[src/rtl/hazard_pkg.sv]
// Shared types and constants for the hazard_ctrl pipeline sequencing unit:
// FSM state encoding, forwarding select codes and the packed enable/flush bundle.
package hazard_pkg;

    typedef enum logic [2:0] {
        RUN     = 3'd0,
        MEMWAIT = 3'd1,
        DRAIN   = 3'd2,
        HALTED  = 3'd3,
        ERROR   = 3'd4
    } state_e;

    localparam logic [1:0] FWD_REG = 2'b00;
    localparam logic [1:0] FWD_WB  = 2'b01;
    localparam logic [1:0] FWD_MEM = 2'b10;

    // Enable/flush bundle, ordered to match the top-level output list.
    typedef struct packed {
        logic pc_en;
        logic if_id_en;
        logic id_ex_en;
        logic ex_mem_en;
        logic mem_wb_en;
        logic if_id_flush;
        logic id_ex_flush;
    } ctrl_t;

    localparam ctrl_t CTRL_FREEZE   = 7'b00000_00;
    localparam ctrl_t CTRL_RUN      = 7'b11111_00;
    localparam ctrl_t CTRL_BRANCH   = 7'b11111_11;
    localparam ctrl_t CTRL_LOAD_USE = 7'b00111_01;
    localparam ctrl_t CTRL_DRAIN    = 7'b01111_10;
    localparam ctrl_t CTRL_RESET    = 7'b01111_11;

    // State entered by a cycle that starts a memory wait. With a one-cycle
    // timeout that first unacknowledged cycle already exhausts the budget.
    function automatic state_e mem_wait_entry(input int unsigned timeout);
        if (timeout == 32'd1) begin
            return ERROR;
        end else begin
            return MEMWAIT;
        end
    endfunction

endpackage

[src/rtl/hazard_fwd_unit.sv]
// Combinational EX-operand forwarding compare for one source register.
// The younger producer (EX/MEM) takes precedence over MEM/WB; x0 never forwards.
module hazard_fwd_unit
    import hazard_pkg::*;
#(
    parameter int unsigned REG_ADDR_W = 5
) (
    input  logic [REG_ADDR_W-1:0] ex_rs,
    input  logic                  mem_reg_write,
    input  logic [REG_ADDR_W-1:0] mem_rd,
    input  logic                  wb_reg_write,
    input  logic [REG_ADDR_W-1:0] wb_rd,
    output logic [1:0]            fwd_sel
);

    logic mem_hit_s;
    logic wb_hit_s;

    assign mem_hit_s = mem_reg_write && (mem_rd != {REG_ADDR_W{1'b0}}) && (mem_rd == ex_rs);
    assign wb_hit_s  = wb_reg_write  && (wb_rd  != {REG_ADDR_W{1'b0}}) && (wb_rd  == ex_rs);

    // Pick the operand source, newest result first.
    always_comb begin
        fwd_sel = FWD_REG;
        if (mem_hit_s) begin
            fwd_sel = FWD_MEM;
        end else if (wb_hit_s) begin
            fwd_sel = FWD_WB;
        end else begin
            fwd_sel = FWD_REG;
        end
    end

endmodule

[src/rtl/hazard_ctrl.sv]
// Pipeline sequencing unit for the 5-stage core: PC/stage enables, flushes,
// forwarding selects, load-use and memory-wait stalls, a memory timeout
// watchdog and a debug halt/drain handshake.
// Optional feature macro: HAZARD_PERF_CNT_EN builds the saturating
// stallCycles/flushCount counters; without it both outputs are tied to 0.
module hazard_ctrl
    import hazard_pkg::*;
#(
    parameter int unsigned REG_ADDR_W   = 5,
    parameter int unsigned MEM_TIMEOUT  = 16,
    parameter int unsigned DRAIN_CYCLES = 4,
    parameter int unsigned CNT_W        = 32
) (
    input  logic                  clk,
    input  logic                  rstN,
    input  logic [REG_ADDR_W-1:0] idRs1,
    input  logic [REG_ADDR_W-1:0] idRs2,
    input  logic                  idUsesRs1,
    input  logic                  idUsesRs2,
    input  logic [REG_ADDR_W-1:0] exRs1,
    input  logic [REG_ADDR_W-1:0] exRs2,
    input  logic [REG_ADDR_W-1:0] exRd,
    input  logic                  exMemRead,
    input  logic                  exBranchTaken,
    input  logic                  memRegWrite,
    input  logic [REG_ADDR_W-1:0] memRd,
    input  logic                  wbRegWrite,
    input  logic [REG_ADDR_W-1:0] wbRd,
    input  logic                  dmemReq,
    input  logic                  dmemAck,
    input  logic                  haltReq,
    output logic                  pcEn,
    output logic                  ifIdEn,
    output logic                  idExEn,
    output logic                  exMemEn,
    output logic                  memWbEn,
    output logic                  ifIdFlush,
    output logic                  idExFlush,
    output logic [1:0]            fwdA,
    output logic [1:0]            fwdB,
    output logic                  haltAck,
    output logic                  memTimeout,
    output logic [CNT_W-1:0]      stallCycles,
    output logic [CNT_W-1:0]      flushCount
);

    // Wide enough to hold MEM_TIMEOUT / DRAIN_CYCLES, never zero bits.
    localparam int unsigned WAIT_W  = $clog2(MEM_TIMEOUT + 2);
    localparam int unsigned DRAIN_W = $clog2(DRAIN_CYCLES + 2);

    state_e               state_q, state_d;
    state_e               ret_q, ret_d;
    logic [WAIT_W-1:0]    wait_cnt_q, wait_cnt_d;
    logic [DRAIN_W-1:0]   drain_cnt_q, drain_cnt_d;

    state_e               rules_state_s;
    ctrl_t                ctrl_s;
    logic                 branch_flush_s;
    logic                 load_use_s;
    logic                 mem_stall_s;
    logic [WAIT_W-1:0]    wait_inc_s;
    logic [DRAIN_W-1:0]   drain_inc_s;

    hazard_fwd_unit #(.REG_ADDR_W(REG_ADDR_W)) u_fwd_a (
        .ex_rs         (exRs1),
        .mem_reg_write (memRegWrite),
        .mem_rd        (memRd),
        .wb_reg_write  (wbRegWrite),
        .wb_rd         (wbRd),
        .fwd_sel       (fwdA)
    );

    hazard_fwd_unit #(.REG_ADDR_W(REG_ADDR_W)) u_fwd_b (
        .ex_rs         (exRs2),
        .mem_reg_write (memRegWrite),
        .mem_rd        (memRd),
        .wb_reg_write  (wbRegWrite),
        .wb_rd         (wbRd),
        .fwd_sel       (fwdB)
    );

    assign load_use_s = exMemRead && (exRd != {REG_ADDR_W{1'b0}}) &&
                        ((idUsesRs1 && (exRd == idRs1)) || (idUsesRs2 && (exRd == idRs2)));
    assign mem_stall_s = dmemReq && !dmemAck;
    assign wait_inc_s  = wait_cnt_q + {{(WAIT_W-1){1'b0}}, 1'b1};
    assign drain_inc_s = drain_cnt_q + {{(DRAIN_W-1){1'b0}}, 1'b1};

    // State register: FSM, return state and wait/drain counters.
    always_ff @(posedge clk) begin
        if (!rstN) begin
            state_q     <= RUN;
            ret_q       <= RUN;
            wait_cnt_q  <= {WAIT_W{1'b0}};
            drain_cnt_q <= {DRAIN_W{1'b0}};
        end else begin
            state_q     <= state_d;
            ret_q       <= ret_d;
            wait_cnt_q  <= wait_cnt_d;
            drain_cnt_q <= drain_cnt_d;
        end
    end

    // Next-state and enable/flush decision. On the ack cycle of a memory wait
    // the rules of the state being returned to apply, because the frozen
    // pipeline holds the same instructions it held when the wait began.
    always_comb begin
        state_d        = state_q;
        ret_d          = ret_q;
        wait_cnt_d     = wait_cnt_q;
        drain_cnt_d    = drain_cnt_q;
        ctrl_s         = CTRL_FREEZE;
        branch_flush_s = 1'b0;

        if ((state_q == MEMWAIT) && dmemAck) begin
            rules_state_s = ret_q;
        end else begin
            rules_state_s = state_q;
        end

        case (rules_state_s)
            RUN: begin
                if (mem_stall_s) begin
                    ctrl_s     = CTRL_FREEZE;
                    ret_d      = RUN;
                    wait_cnt_d = {{(WAIT_W-1){1'b0}}, 1'b1};
                    state_d    = mem_wait_entry(MEM_TIMEOUT);
                end else if (exBranchTaken) begin
                    ctrl_s         = CTRL_BRANCH;
                    branch_flush_s = 1'b1;
                    state_d        = RUN;
                end else if (load_use_s) begin
                    ctrl_s  = CTRL_LOAD_USE;
                    state_d = RUN;
                end else if (haltReq) begin
                    ctrl_s      = CTRL_RUN;
                    drain_cnt_d = {DRAIN_W{1'b0}};
                    state_d     = (DRAIN_CYCLES == 32'd0) ? HALTED : DRAIN;
                end else begin
                    ctrl_s  = CTRL_RUN;
                    state_d = RUN;
                end
            end
            MEMWAIT: begin
                // Reached only while the access is still outstanding.
                ctrl_s = CTRL_FREEZE;
                if ((MEM_TIMEOUT != 32'd0) && (wait_inc_s == WAIT_W'(MEM_TIMEOUT))) begin
                    state_d = ERROR;
                end else begin
                    wait_cnt_d = wait_inc_s;
                    state_d    = MEMWAIT;
                end
            end
            DRAIN: begin
                if (mem_stall_s) begin
                    ctrl_s     = CTRL_FREEZE;
                    ret_d      = DRAIN;
                    wait_cnt_d = {{(WAIT_W-1){1'b0}}, 1'b1};
                    state_d    = mem_wait_entry(MEM_TIMEOUT);
                end else begin
                    // A redirect still has to load its target into the PC.
                    ctrl_s       = CTRL_DRAIN;
                    ctrl_s.pc_en = exBranchTaken;
                    if (drain_inc_s == DRAIN_W'(DRAIN_CYCLES)) begin
                        state_d = HALTED;
                    end else begin
                        drain_cnt_d = drain_inc_s;
                        state_d     = DRAIN;
                    end
                end
            end
            HALTED: begin
                ctrl_s = CTRL_FREEZE;
                if (haltReq) begin
                    state_d = HALTED;
                end else begin
                    state_d = RUN;
                end
            end
            ERROR: begin
                ctrl_s  = CTRL_FREEZE;
                state_d = ERROR;
            end
            default: begin
                ctrl_s  = CTRL_FREEZE;
                state_d = RUN;
            end
        endcase
    end

    // Output drive: reset forces bubbles into IF/ID and ID/EX with the PC held.
    always_comb begin
        if (!rstN) begin
            {pcEn, ifIdEn, idExEn, exMemEn, memWbEn, ifIdFlush, idExFlush} = CTRL_RESET;
            haltAck    = 1'b0;
            memTimeout = 1'b0;
        end else begin
            {pcEn, ifIdEn, idExEn, exMemEn, memWbEn, ifIdFlush, idExFlush} = ctrl_s;
            haltAck    = (state_q == HALTED);
            memTimeout = (state_q == ERROR);
        end
    end

`ifdef HAZARD_PERF_CNT_EN
    logic [CNT_W-1:0] stall_cnt_q, stall_cnt_d;
    logic [CNT_W-1:0] flush_cnt_q, flush_cnt_d;
    logic             stall_inc_s;

    assign stall_inc_s = !ctrl_s.pc_en && ((state_q == RUN) || (state_q == MEMWAIT));

    // Saturating increment of both performance counters.
    always_comb begin
        if (stall_inc_s && (stall_cnt_q != {CNT_W{1'b1}})) begin
            stall_cnt_d = stall_cnt_q + {{(CNT_W-1){1'b0}}, 1'b1};
        end else begin
            stall_cnt_d = stall_cnt_q;
        end
        if (branch_flush_s && (flush_cnt_q != {CNT_W{1'b1}})) begin
            flush_cnt_d = flush_cnt_q + {{(CNT_W-1){1'b0}}, 1'b1};
        end else begin
            flush_cnt_d = flush_cnt_q;
        end
    end

    // Performance counter registers.
    always_ff @(posedge clk) begin
        if (!rstN) begin
            stall_cnt_q <= {CNT_W{1'b0}};
            flush_cnt_q <= {CNT_W{1'b0}};
        end else begin
            stall_cnt_q <= stall_cnt_d;
            flush_cnt_q <= flush_cnt_d;
        end
    end

    assign stallCycles = stall_cnt_q;
    assign flushCount  = flush_cnt_q;
`else
    assign stallCycles = {CNT_W{1'b0}};
    assign flushCount  = {CNT_W{1'b0}};
`endif

endmodule

[config.mk]
export PLATFORM = ihp-sg13g2
export DESIGN_NAME = hazard_ctrl
export DESIGN_NICKNAME = d
export VERILOG_FILES = /design/src/rtl/hazard_pkg.sv /design/src/rtl/hazard_fwd_unit.sv /design/src/rtl/hazard_ctrl.sv
export SDC_FILE = /design/constraint.sdc
export NUM_CORES = 1
export LEC_CHECK = 0
export ABC_CLOCK_PERIOD_IN_PS = 1400
export BUFFER_PORTS_ARGS = -buffer_cell sg13g2_buf_2
export CELL_PAD_IN_SITES_DETAIL_PLACEMENT = 0
export CELL_PAD_IN_SITES_GLOBAL_PLACEMENT = 2
export CORE_UTILIZATION = 22
export DETAILED_ROUTE_END_ITERATION = 8
export PLACE_DENSITY_LB_ADDON = 0.08
export SLEW_MARGIN = 20
export SYNTH_ARGS = -nofsm -noshare
export SYNTH_HDL_FRONTEND = slang
export SYNTH_SLANG_ARGS = --single-unit
[constraint.sdc]
create_clock -name clk -period 1.4 [get_ports clk]
set_input_delay 0.14 -clock clk [delete_from_list [all_inputs] [get_ports clk]]
set_output_delay 0.14 -clock clk [all_outputs]
set_load 0.005 [all_outputs]
==> flow_summary.yaml, run 1 <==
setup_path:
  end_kind: "primary output"
  crit_family: "simple AND/OR/NAND/NOR gates"
  path_cells: "o21ai_1 > and3_1 > nand2_1 > nand2b_1 > nand2b_1 > buf_2"
  crit_top_cell: "nand2b_1"
  arrival_ns: 1.08
  cp_max_fo: 7
  setup.worst_path.class: "reg -> out"
  slowest_delay_ns: 0.25
  cp_num_buf_inv: 1
  start_kind: "register"
  slowest_stage: "dfrbpq_1"
  worstPathRequired_ns: 1.26
floorplan:
  fp.coreArea_um2: 11400
  fp.dieArea_um2: 20600
  start_util_pct: 22.7
  tap_cells: 0
  dieHeight_um: 144
  ios: 123
  core.rowCount: 28
  die_x_um: 144
timing:
  totalNegativeSetupSlack_ns: 0
  drv_fanout: 0
  holdWs_ns: 0.163
  fin_skew_ns: 0.00508
  period_needed_ns: 1.22
  finalSetupViolations: 0
  slew-limit-headroom_pct: 85.4
  grt_setup_unrepaired: "no"
  slew_violations: 0
  worst_pin_slew_ns: 0.366
  max_freq_mhz: 818
  post-route-period-util_pct: 87.3
  hold_viol_final: 0
layout:
  fin_cells: 287
  area_growth_pct: 23.3
  drive_gt1_share_pct: 23.7
  fillers: 829
  antenna_cells: 0
  fin_nets: 335
placed_design:
  dp_hpwl_mm: 6.06
  place_inst: 284
  port_buffers: 58
  place_congestion: 0.559
route:
  ant_nets: 0
  avgViaCountPerCell: 4.48
  first_iter_violations: 69
  first_pass_iters: 3
  drc: 0
  wl_per_cell_um: 23.6
  vias: 1286
  wirelength_mm: 6.78
power:
  p_total_mw: 0.862
  p_per_area_nw_per_um2: 270
  peakVddDrop_mv: 3.01
  cellLeakagePower_nw: 518
logic_synthesis:
  ys_types: 32
  ys.flop_type: "dfrbpq_1"
  ys.warnings.count: 1
  netlist_instances: 218
  synth.area.top_cells: "dfrbpq_1, buf_1, xor2_1, xnor2_1, a21oi_1"
  ys_seq_area_share_pct: 22.7
  synth_area_um2: 2590
  synth_top_area_cell: "dfrbpq_1"
  syn_area_per_cell_um2: 11.9
  synth.top_cell.area_share_pct: 22.7
  synth-seq-cells: 12
clock_tree:
  cts_setup_buffers: 0
  clock_sinks: 12
  clockBufferDepth: 2
  path_clk_slew_ns: 0.05
  clk_latency_ns: 0.18
  cts_tree: "built"
  postCtsResizedCells: 0
  htreeDepth: 1
  cts_hold_buf: 0
  numCtsBuffers: 3
  cts_root_buf: "buf_4"
global_route:
  antenna_found_initial: 0
  grt_max_degree: 9
  grt_pass1_wl_mm: 9.50
  grt_usage_pct: 4.13
  grt_pass1_vias: 1431
  globalRoute.totalOverflow: 0
outcome:
  status: "completed"
worst_hold_path:
  hold_class: "in -> reg"
run:
  cap_violations: 0
[per-layer routing]
layer	up-vias	GRT usage, %	routed length [um]
Metal4	0	0	10
Metal5	-	0	0
Metal3	2	7.24	3260
Metal1	735	-	-
Metal2	549	9.52	3500
[cell usage in the layout, fill, tap and decap left out, drive strengths merged, types with 8 or more instances in the layout]
cell,n
tielo,64
xor2,23
nor4,9
o21ai,8
buf,65
dfrbpq,12
nand2,13
xnor2,9
a21oi,12
tiehi,12
nor2,8
[worst paths after layout]
| path | from | to | slack [ns] | cells past startpoint |
|---|---|---|---|---|
| hold / removal | haltReq | state_q[1] | 0.16 | 2 |
| hold reg to reg | wait_cnt_q[4] | wait_cnt_q[4] | 0.30 | 2 |
| setup / recovery | state_q[1] | ifIdEn | 0.18 | 6 |
| setup reg to reg | state_q[2] | wait_cnt_q[3] | 0.24 | 6 |
[kinds of logic after synthesis]
group                  count (synthesis)  synth area share, %
flip-flops                            12                 22.7
buffers and inverters                 77                 22.0
other                                  2                0.560
AO/OA/AOI/OAI                         30                 12.0
AND/OR/NAND/NOR                       65                 24.8
XOR/XNOR                              32                 17.9
[sequential cells by signal (all words and copies together), names as in the netlist]
name / count
wait_cnt_q: 5
state_q: 3
drain_cnt_q: 3
ret_q: 1
[where the power goes]
part           internal (mW)  total (mW)  switching [mW]
clock network         0.0791       0.161          0.0809
registers              0.475       0.483         0.00752
logic                 0.0985       0.219           0.120
total                  0.653       0.862           0.209
[through the flow]
stage	setup slack, ns	area [um2]	util [%]
final	0.178	3200	28.0
after global routing	0.0496	3200	28.0
after CTS	0.154	3200	28.0
after detailed placement	0.167	3150	27.6
after global placement	0.180	3150	27.6
after floorplan	0.349	3130	-
[layout make-up]
| cell class | count | area, um2 | share of cell area [%] |
|---|---|---|---|
| repair buffers | 62 | 555 | 17.4 |
| tie cells | 76 | 552 | 17.3 |
| flip-flops and latches | 12 | 588 | 18.4 |
| clock buffers | 3 | 43.5 | 1.36 |
| inverters | 7 | 38.1 | 1.19 |
| multi-input cells | 127 | 1420 | 44.4 |
[synth_stat cells, types with 6 or more instances]
| cell type | instances |
|---|---|
| xnor2_1 | 9 |
| a21oi_1 | 11 |
| o21ai_1 | 8 |
| and2_1 | 6 |
| dfrbpq_1 | 12 |
| nand3_1 | 6 |
| buf_1 | 68 |
| nor4_1 | 7 |
| inv_1 | 7 |
| xor2_1 | 23 |
| nand2_1 | 12 |
| nor2_1 | 8 |
[worst reg2reg max path: cells and delay by family, from the launching register on]
family                 cells  stage delay, ns
AND/OR/NAND/NOR            5            0.73
flip-flops                 1            0.23
buffers and inverters      1            0.08
(Power assumes the default switching activity.)
==> run 2, diff against run 1 <==
--- a/config.mk
+++ b/config.mk
@@ -9,6 +9,7 @@
 export BUFFER_PORTS_ARGS = -buffer_cell sg13g2_buf_2
 export CELL_PAD_IN_SITES_DETAIL_PLACEMENT = 0
 export CELL_PAD_IN_SITES_GLOBAL_PLACEMENT = 2
+export CORE_MARGIN = 22
 export CORE_UTILIZATION = 22
 export DETAILED_ROUTE_END_ITERATION = 8
 export PLACE_DENSITY_LB_ADDON = 0.08
==> run 2 against run 1 <==
  * Register-to-register slack improved by 0.02 ns
  * Cell area rose by 0.23%
  * Count of clock-buffer cells in the layout did not move
  * Critical path depth did not move
  * Fmax fell by 0.22%
  * Core utilization rose by 0.063 points
  * Combinational power barely moved
  * Non-clock buffer count rose by 1
  * Sequential share of layout area barely moved
  * Worst hold slack improved by 0.0025 ns
  * Sequential power barely moved
  * Largest cell class unchanged
  * Largest power group unchanged
==> flow_summary.yaml, run 2 (synthesis results as in run 1) <==
setup_path:
  path_cells: "buf_1 > a21oi_2 > nand2b_1 > a21o_1 > nand2b_1 > buf_2"
  setup.worst_path.class: "reg -> out"
  slowest_delay_ns: 0.22
  crit_top_cell: "nand2b_1"
  end_kind: "primary output"
  crit_family: "compound AO/OA/AOI/OAI gates"
  start_kind: "register"
  slowest_stage: "dfrbpq_1"
  arrival_ns: 1.08
  cp_num_buf_inv: 2
  cp_max_fo: 8
  worstPathRequired_ns: 1.26
global_route:
  grt_pass1_wl_mm: 10.6
  grt_max_degree: 9
  globalRoute.totalOverflow: 0
  antenna_found_initial: 0
  grt_pass1_vias: 1380
  grt_usage_pct: 4.19
layout:
  regMostFlops: "wait_cnt_q"
  largest_reg_flops: 5
  area_growth_pct: 23.6
  mostFrequentLayoutCell: "tielo"
  fin_nets: 336
  multiInputGateArea_um2: 1420
  seqCellArea_um2: 588
  reg.largest.list: "wait_cnt_q x5, drain_cnt_q x3, state_q x3"
  fillers: 829
  post-route-cell-area_um2: 3200
  drive_gt1_share_pct: 23.6
  antenna_cells: 0
  mostFrequentLayoutCells: "tielo, buf_2, xor2_1"
route:
  metal2_length_mm: 4.23
  avgViaCountPerCell: 4.37
  first_iter_violations: 36
  ant_nets: 0
  vias: 1259
  first_pass_iters: 3
  wl_metal3_mm: 3.06
  wirelength_mm: 7.30
  drc: 0
  wl_per_cell_um: 25.4
  metal4_length_um: 13
timing:
  totalNegativeSetupSlack_ns: 0
  worst_pin_slew_ns: 0.280
  period_needed_ns: 1.22
  post-route-period-util_pct: 87.5
  hold_viol_final: 0
  max_freq_mhz: 816
  slew_violations: 0
  slew-limit-headroom_pct: 88.8
  grt_setup_unrepaired: "no"
  drv_fanout: 0
  fin_ws_ns: 0.175
  holdWs_ns: 0.166
  finalSetupViolations: 0
  fin_skew_ns: 0.00278
placed_design:
  dp_hpwl_mm: 6.59
  dpl_cell_area_um2: 3160
  port_buffers: 58
  dp_slack_ns: 0.217
  place_congestion: 0.549
run:
  cap_violations: 0
floorplan:
  dieHeight_um: 153
  ios: 123
  tap_cells: 0
  fp.coreArea_um2: 11400
  fp.dieArea_um2: 23300
  start_util_pct: 22.7
  core.rowCount: 28
  die_x_um: 153
power:
  cellLeakagePower_nw: 516
  p_per_area_nw_per_um2: 267
  peakVddDrop_mv: 4.10
clock_tree:
  htreeDepth: 1
  cts_hold_buf: 0
  clk_latency_ns: 0.17
  postCtsResizedCells: 0
  clockBufferDepth: 2
  cts_setup_buffers: 0
  cts_tree: "built"
  cts_root_buf: "buf_4"
  numCtsBuffers: 3
  clock_sinks: 12
  path_clk_slew_ns: 0.04
outcome:
  status: "completed"
worst_hold_path:
  hold_class: "in -> reg"
-- run 2: cell types whose count changed in the layout (fill, tap and decap cells not counted) --
cell	delta
buf_1	+1
-- run 2: worst register-to-register path: cells and delay by family, from the launching register on --
family | cells | stage delay, ns
simple gates | 5 | 0.70
flops | 1 | 0.23
buf+inv | 1 | 0.08
-- run 2: path summary, 6_finish.rpt --
kind	startpoint	endpoint	slack (ns)	cells past startpoint
setup / recovery	state_q[1]	ifIdEn	0.18	6
hold reg to reg	wait_cnt_q[4]	wait_cnt_q[4]	0.30	2
setup reg to reg	state_q[2]	wait_cnt_q[3]	0.26	6
hold / removal	rstN	drain_cnt_q[2]	0.17	3
-- run 2: report_power, final --
part	internal (mW)	total, mW	switching (mW)
clock network	0.0789	0.152	0.0726
logic	0.0984	0.221	0.122
registers	0.476	0.482	0.00659
-- run 2: final cells by class --
type                            count  area share (%)
Tie cell                           76            17.2
Inverter                            7            1.19
Sequential cell                    12            18.4
Timing Repair Buffer               63            17.6
Multi-Input combinational cell    127            44.3
Clock buffer                        3            1.36
-- run 2: metal layers --
metal	GRT usage [%]	vias up	share of wire, %
Metal4	0	0	0.18
Metal3	6.31	4	42
Metal2	11.0	517	58
Metal5	0	-	0
Metal1	-	738	-
-- run 2: stage by stage --
stage / std cells / utilization (%) / power [mW]
CTS: 288 / 28.0 / 0.857
detailed placement: 285 / 27.6 / 0.701
finish: 288 / 28.0 / 0.855
floorplan: 292 / - / 0.645
global placement: 285 / 27.6 / 0.705
global route: 288 / 28.0 / 0.908
==> run 3, diff against run 2 <==
--- a/config.mk
+++ b/config.mk
@@ -5,6 +5,7 @@
 export SDC_FILE = /design/constraint.sdc
 export NUM_CORES = 1
 export LEC_CHECK = 0
+export ABC_AREA = 1
 export ABC_CLOCK_PERIOD_IN_PS = 1400
 export BUFFER_PORTS_ARGS = -buffer_cell sg13g2_buf_2
 export CELL_PAD_IN_SITES_DETAIL_PLACEMENT = 0
@@ -12,7 +13,8 @@
 export CORE_MARGIN = 22
 export CORE_UTILIZATION = 22
 export DETAILED_ROUTE_END_ITERATION = 8
-export PLACE_DENSITY_LB_ADDON = 0.08
+export HOLD_SLACK_MARGIN = 0.15
+export PLACE_DENSITY_LB_ADDON = 0.1
 export SLEW_MARGIN = 20
 export SYNTH_ARGS = -nofsm -noshare
 export SYNTH_HDL_FRONTEND = slang
==> run 3 against run 2 <==
  * Cell area is 4.6% higher
  * Clock skew is 0.00058 ns higher
  * Via count is 12% higher
  * Total power is 4.0% higher
  * Sequential share of layout area is 0.70 points lower
  * Largest cell class unchanged
  * Largest power group unchanged
==> flow_summary.yaml, run 3 <==
timing:
  fin_skew_ns: 0.00336
  worst_pin_slew_ns: 0.215
  period_needed_ns: 1.30
  post-route-period-util_pct: 92.6
  max_freq_mhz: 771
  slew_violations: 0
  grt_setup_unrepaired: "no"
  drv_fanout: 0
  totalNegativeSetupSlack_ns: 0
  finalSetupViolations: 0
  hold_viol_final: 0
  slew-limit-headroom_pct: 91.4
logic_synthesis:
  ys_top_cells_by_count: "buf_1, nand2_1, inv_1"
  synth_comb_area_leader: "simple AND/OR/NAND/NOR gates"
  synth.most_common_cell: "buf_1"
  ys.warnings.count: 1
  synth_xor_area_share_pct: 11.8
  synth_compound_area_share_pct: 8.12
  ys_types: 28
  netlist_instances: 258
  ys.flop_type: "dfrbpq_1"
  synth.area.top_cells: "dfrbpq_1, buf_1, nand2_1, xor2_1, inv_1"
  muxShareOfSynthArea_pct: 0
  synth-seq-cells: 12
  ys_seq_area_share_pct: 21.7
  synth.top_cell.area_share_pct: 21.7
  synth-simple-area-share_pct: 33.1
  syn_area_per_cell_um2: 10.5
  synth_top_area_cell: "dfrbpq_1"
  synth_area_um2: 2710
clock_tree:
  clock_sinks: 12
  numCtsBuffers: 3
  cts_root_buf: "buf_4"
  path_clk_slew_ns: 0.05
  htreeDepth: 1
  clk_latency_ns: 0.18
  clockBufferDepth: 2
  cts_tree: "built"
layout:
  fin_nets: 376
  seqCellArea_um2: 591
  regMostFlops: "wait_cnt_q"
  mostFrequentLayoutCells: "tielo, buf_2, nand2_1"
  largest_reg_flops: 5
  reg.largest.list: "wait_cnt_q x5, drain_cnt_q x3, state_q x3"
  area_growth_pct: 23.8
  fin_cells: 328
  drive_gt1_share_pct: 25.9
  fillers: 879
  post-route-cell-area_um2: 3350
  utilization_pct: 27.7
  multiInputGateArea_um2: 1440
  antenna_cells: 0
  mostFrequentLayoutCell: "tielo"
route:
  vias: 1408
  first_pass_iters: 3
  ant_nets: 0
  wl_per_cell_um: 23.6
  avgViaCountPerCell: 4.29
  first_iter_violations: 30
  wirelength_mm: 7.74
  drc: 0
setup_path:
  cp_max_fo: 5
  rrSetupSlack_ns: 0.27
  rr_startpoint: "state_q[1]"
  end_kind: "primary output"
  r2r_end: "drain_cnt_q[1]"
  setup.worst_path.class: "reg -> out"
  start_kind: "register"
  worstRegToRegCells: 9
  worstPathRequired_ns: 1.26
  arrival_ns: 1.16
worst_hold_path:
  min_from: "haltReq"
  worstHoldEndpoint: "state_q[1]"
  hold_class: "in -> reg"
  hold_path_depth: 3
power:
  peakVddDrop_mv: 4.50
  cellLeakagePower_nw: 551
  p_per_area_nw_per_um2: 266
global_route:
  grt_pass1_vias: 1572
  antenna_found_initial: 0
  grt_max_degree: 9
  grt_usage_pct: 4.26
  globalRoute.totalOverflow: 0
  grt_pass1_wl_mm: 11.1
floorplan:
  fp.dieArea_um2: 24000
  core.rowCount: 29
  start_util_pct: 22.4
  dieHeight_um: 155
  tap_cells: 0
  die_x_um: 155
  ios: 123
  fp.coreArea_um2: 12100
placed_design:
  place_inst: 323
  dp_hpwl_mm: 7.05
  place_congestion: 0.543
  dpl_cell_area_um2: 3280
  port_buffers: 58
outcome:
  status: "completed"
run:
  cap_violations: 0
run 3: changes by cell type after synthesis, sizes merged, moves of 4 or more:
cell   before  now
nor4        9    4
nand2      13   44
nand4       0    4
nor2        8   21
a22oi       4    0
inv         7   28
xor2       23   14
or4         5    1
run 3: cell families (layout without fill, tap and decap cells):
family,Yosys count,in the layout
simple gates,103,103
buf+inv,97,93
compound gates,22,22
xor+xnor,22,22
flops,12,12
other cells,2,76
run 3: where the power goes:
group          switching, mW  internal (mW)
logic                  0.140          0.102
registers            0.00818          0.480
clock network         0.0799         0.0791
total                  0.228          0.661
run 3: layout make-up:
type / count / area share (%)
multi-input cells: 147 / 42.9
flip-flops and latches: 12 / 17.7
repair buffers: 62 / 16.6
tie cells: 76 / 16.5
inverters: 28 / 5.09
clock buffers: 3 / 1.30
run 3: stage by stage:
stage / hold WS (ns) / setup WS [ns] / power [mW]
finish: 0.163 / 0.103 / 0.890
global route: 0.170 / 0.0128 / 0.946
CTS: 0.163 / 0.0240 / 0.887
detailed placement: 0.278 / 0.232 / 0.726
global placement: 0.277 / 0.189 / 0.731
floorplan: 0.252 / 0.422 / 0.661
run 3: repair_timing:
| item | in CTS | in global routing |
|---|---|---|
| gates resized for setup | 0 | 4 |
| endpoints found under the setup margin | 0 | 3 |
| endpoints found under the hold margin | 0 | 0 |
| hold buffers | 0 | 0 |
| setup buffers | 0 | 2 |
run 3: worst max-delay path: stages, from the launching register on:
cell and delay (ns):
dfrbpq_1 0.23, nor2_2 0.07, nand3_1 0.11, inv_1 0.06, a21oi_2 0.11, nor3_1 0.19
and2_1 0.14, buf_2 0.08
run 3: routing by layer:
| metal | vias to the layer above | global-route usage [%] | wire (um) |
|---|---|---|---|
| Metal4 | 0 | 0 | 6 |
| Metal2 | 591 | 11.0 | 4300 |
| Metal1 | 813 | - | - |
| Metal3 | 4 | 6.60 | 3430 |
| Metal5 | - | 0 | 0 |
run 3: worst max path at each step:
| stage | from | to | cells after the start |
|---|---|---|---|
| after floorplan | state_q[0] | ifIdEn | 9 |
| after global placement | state_q[0] | pcEn | 11 |
| after detailed placement | state_q[0] | pcEn | 11 |
| after CTS | state_q[0] | pcEn | 11 |
| after global routing | state_q[0] | pcEn | 11 |
| final | state_q[1] | haltAck | 7 |
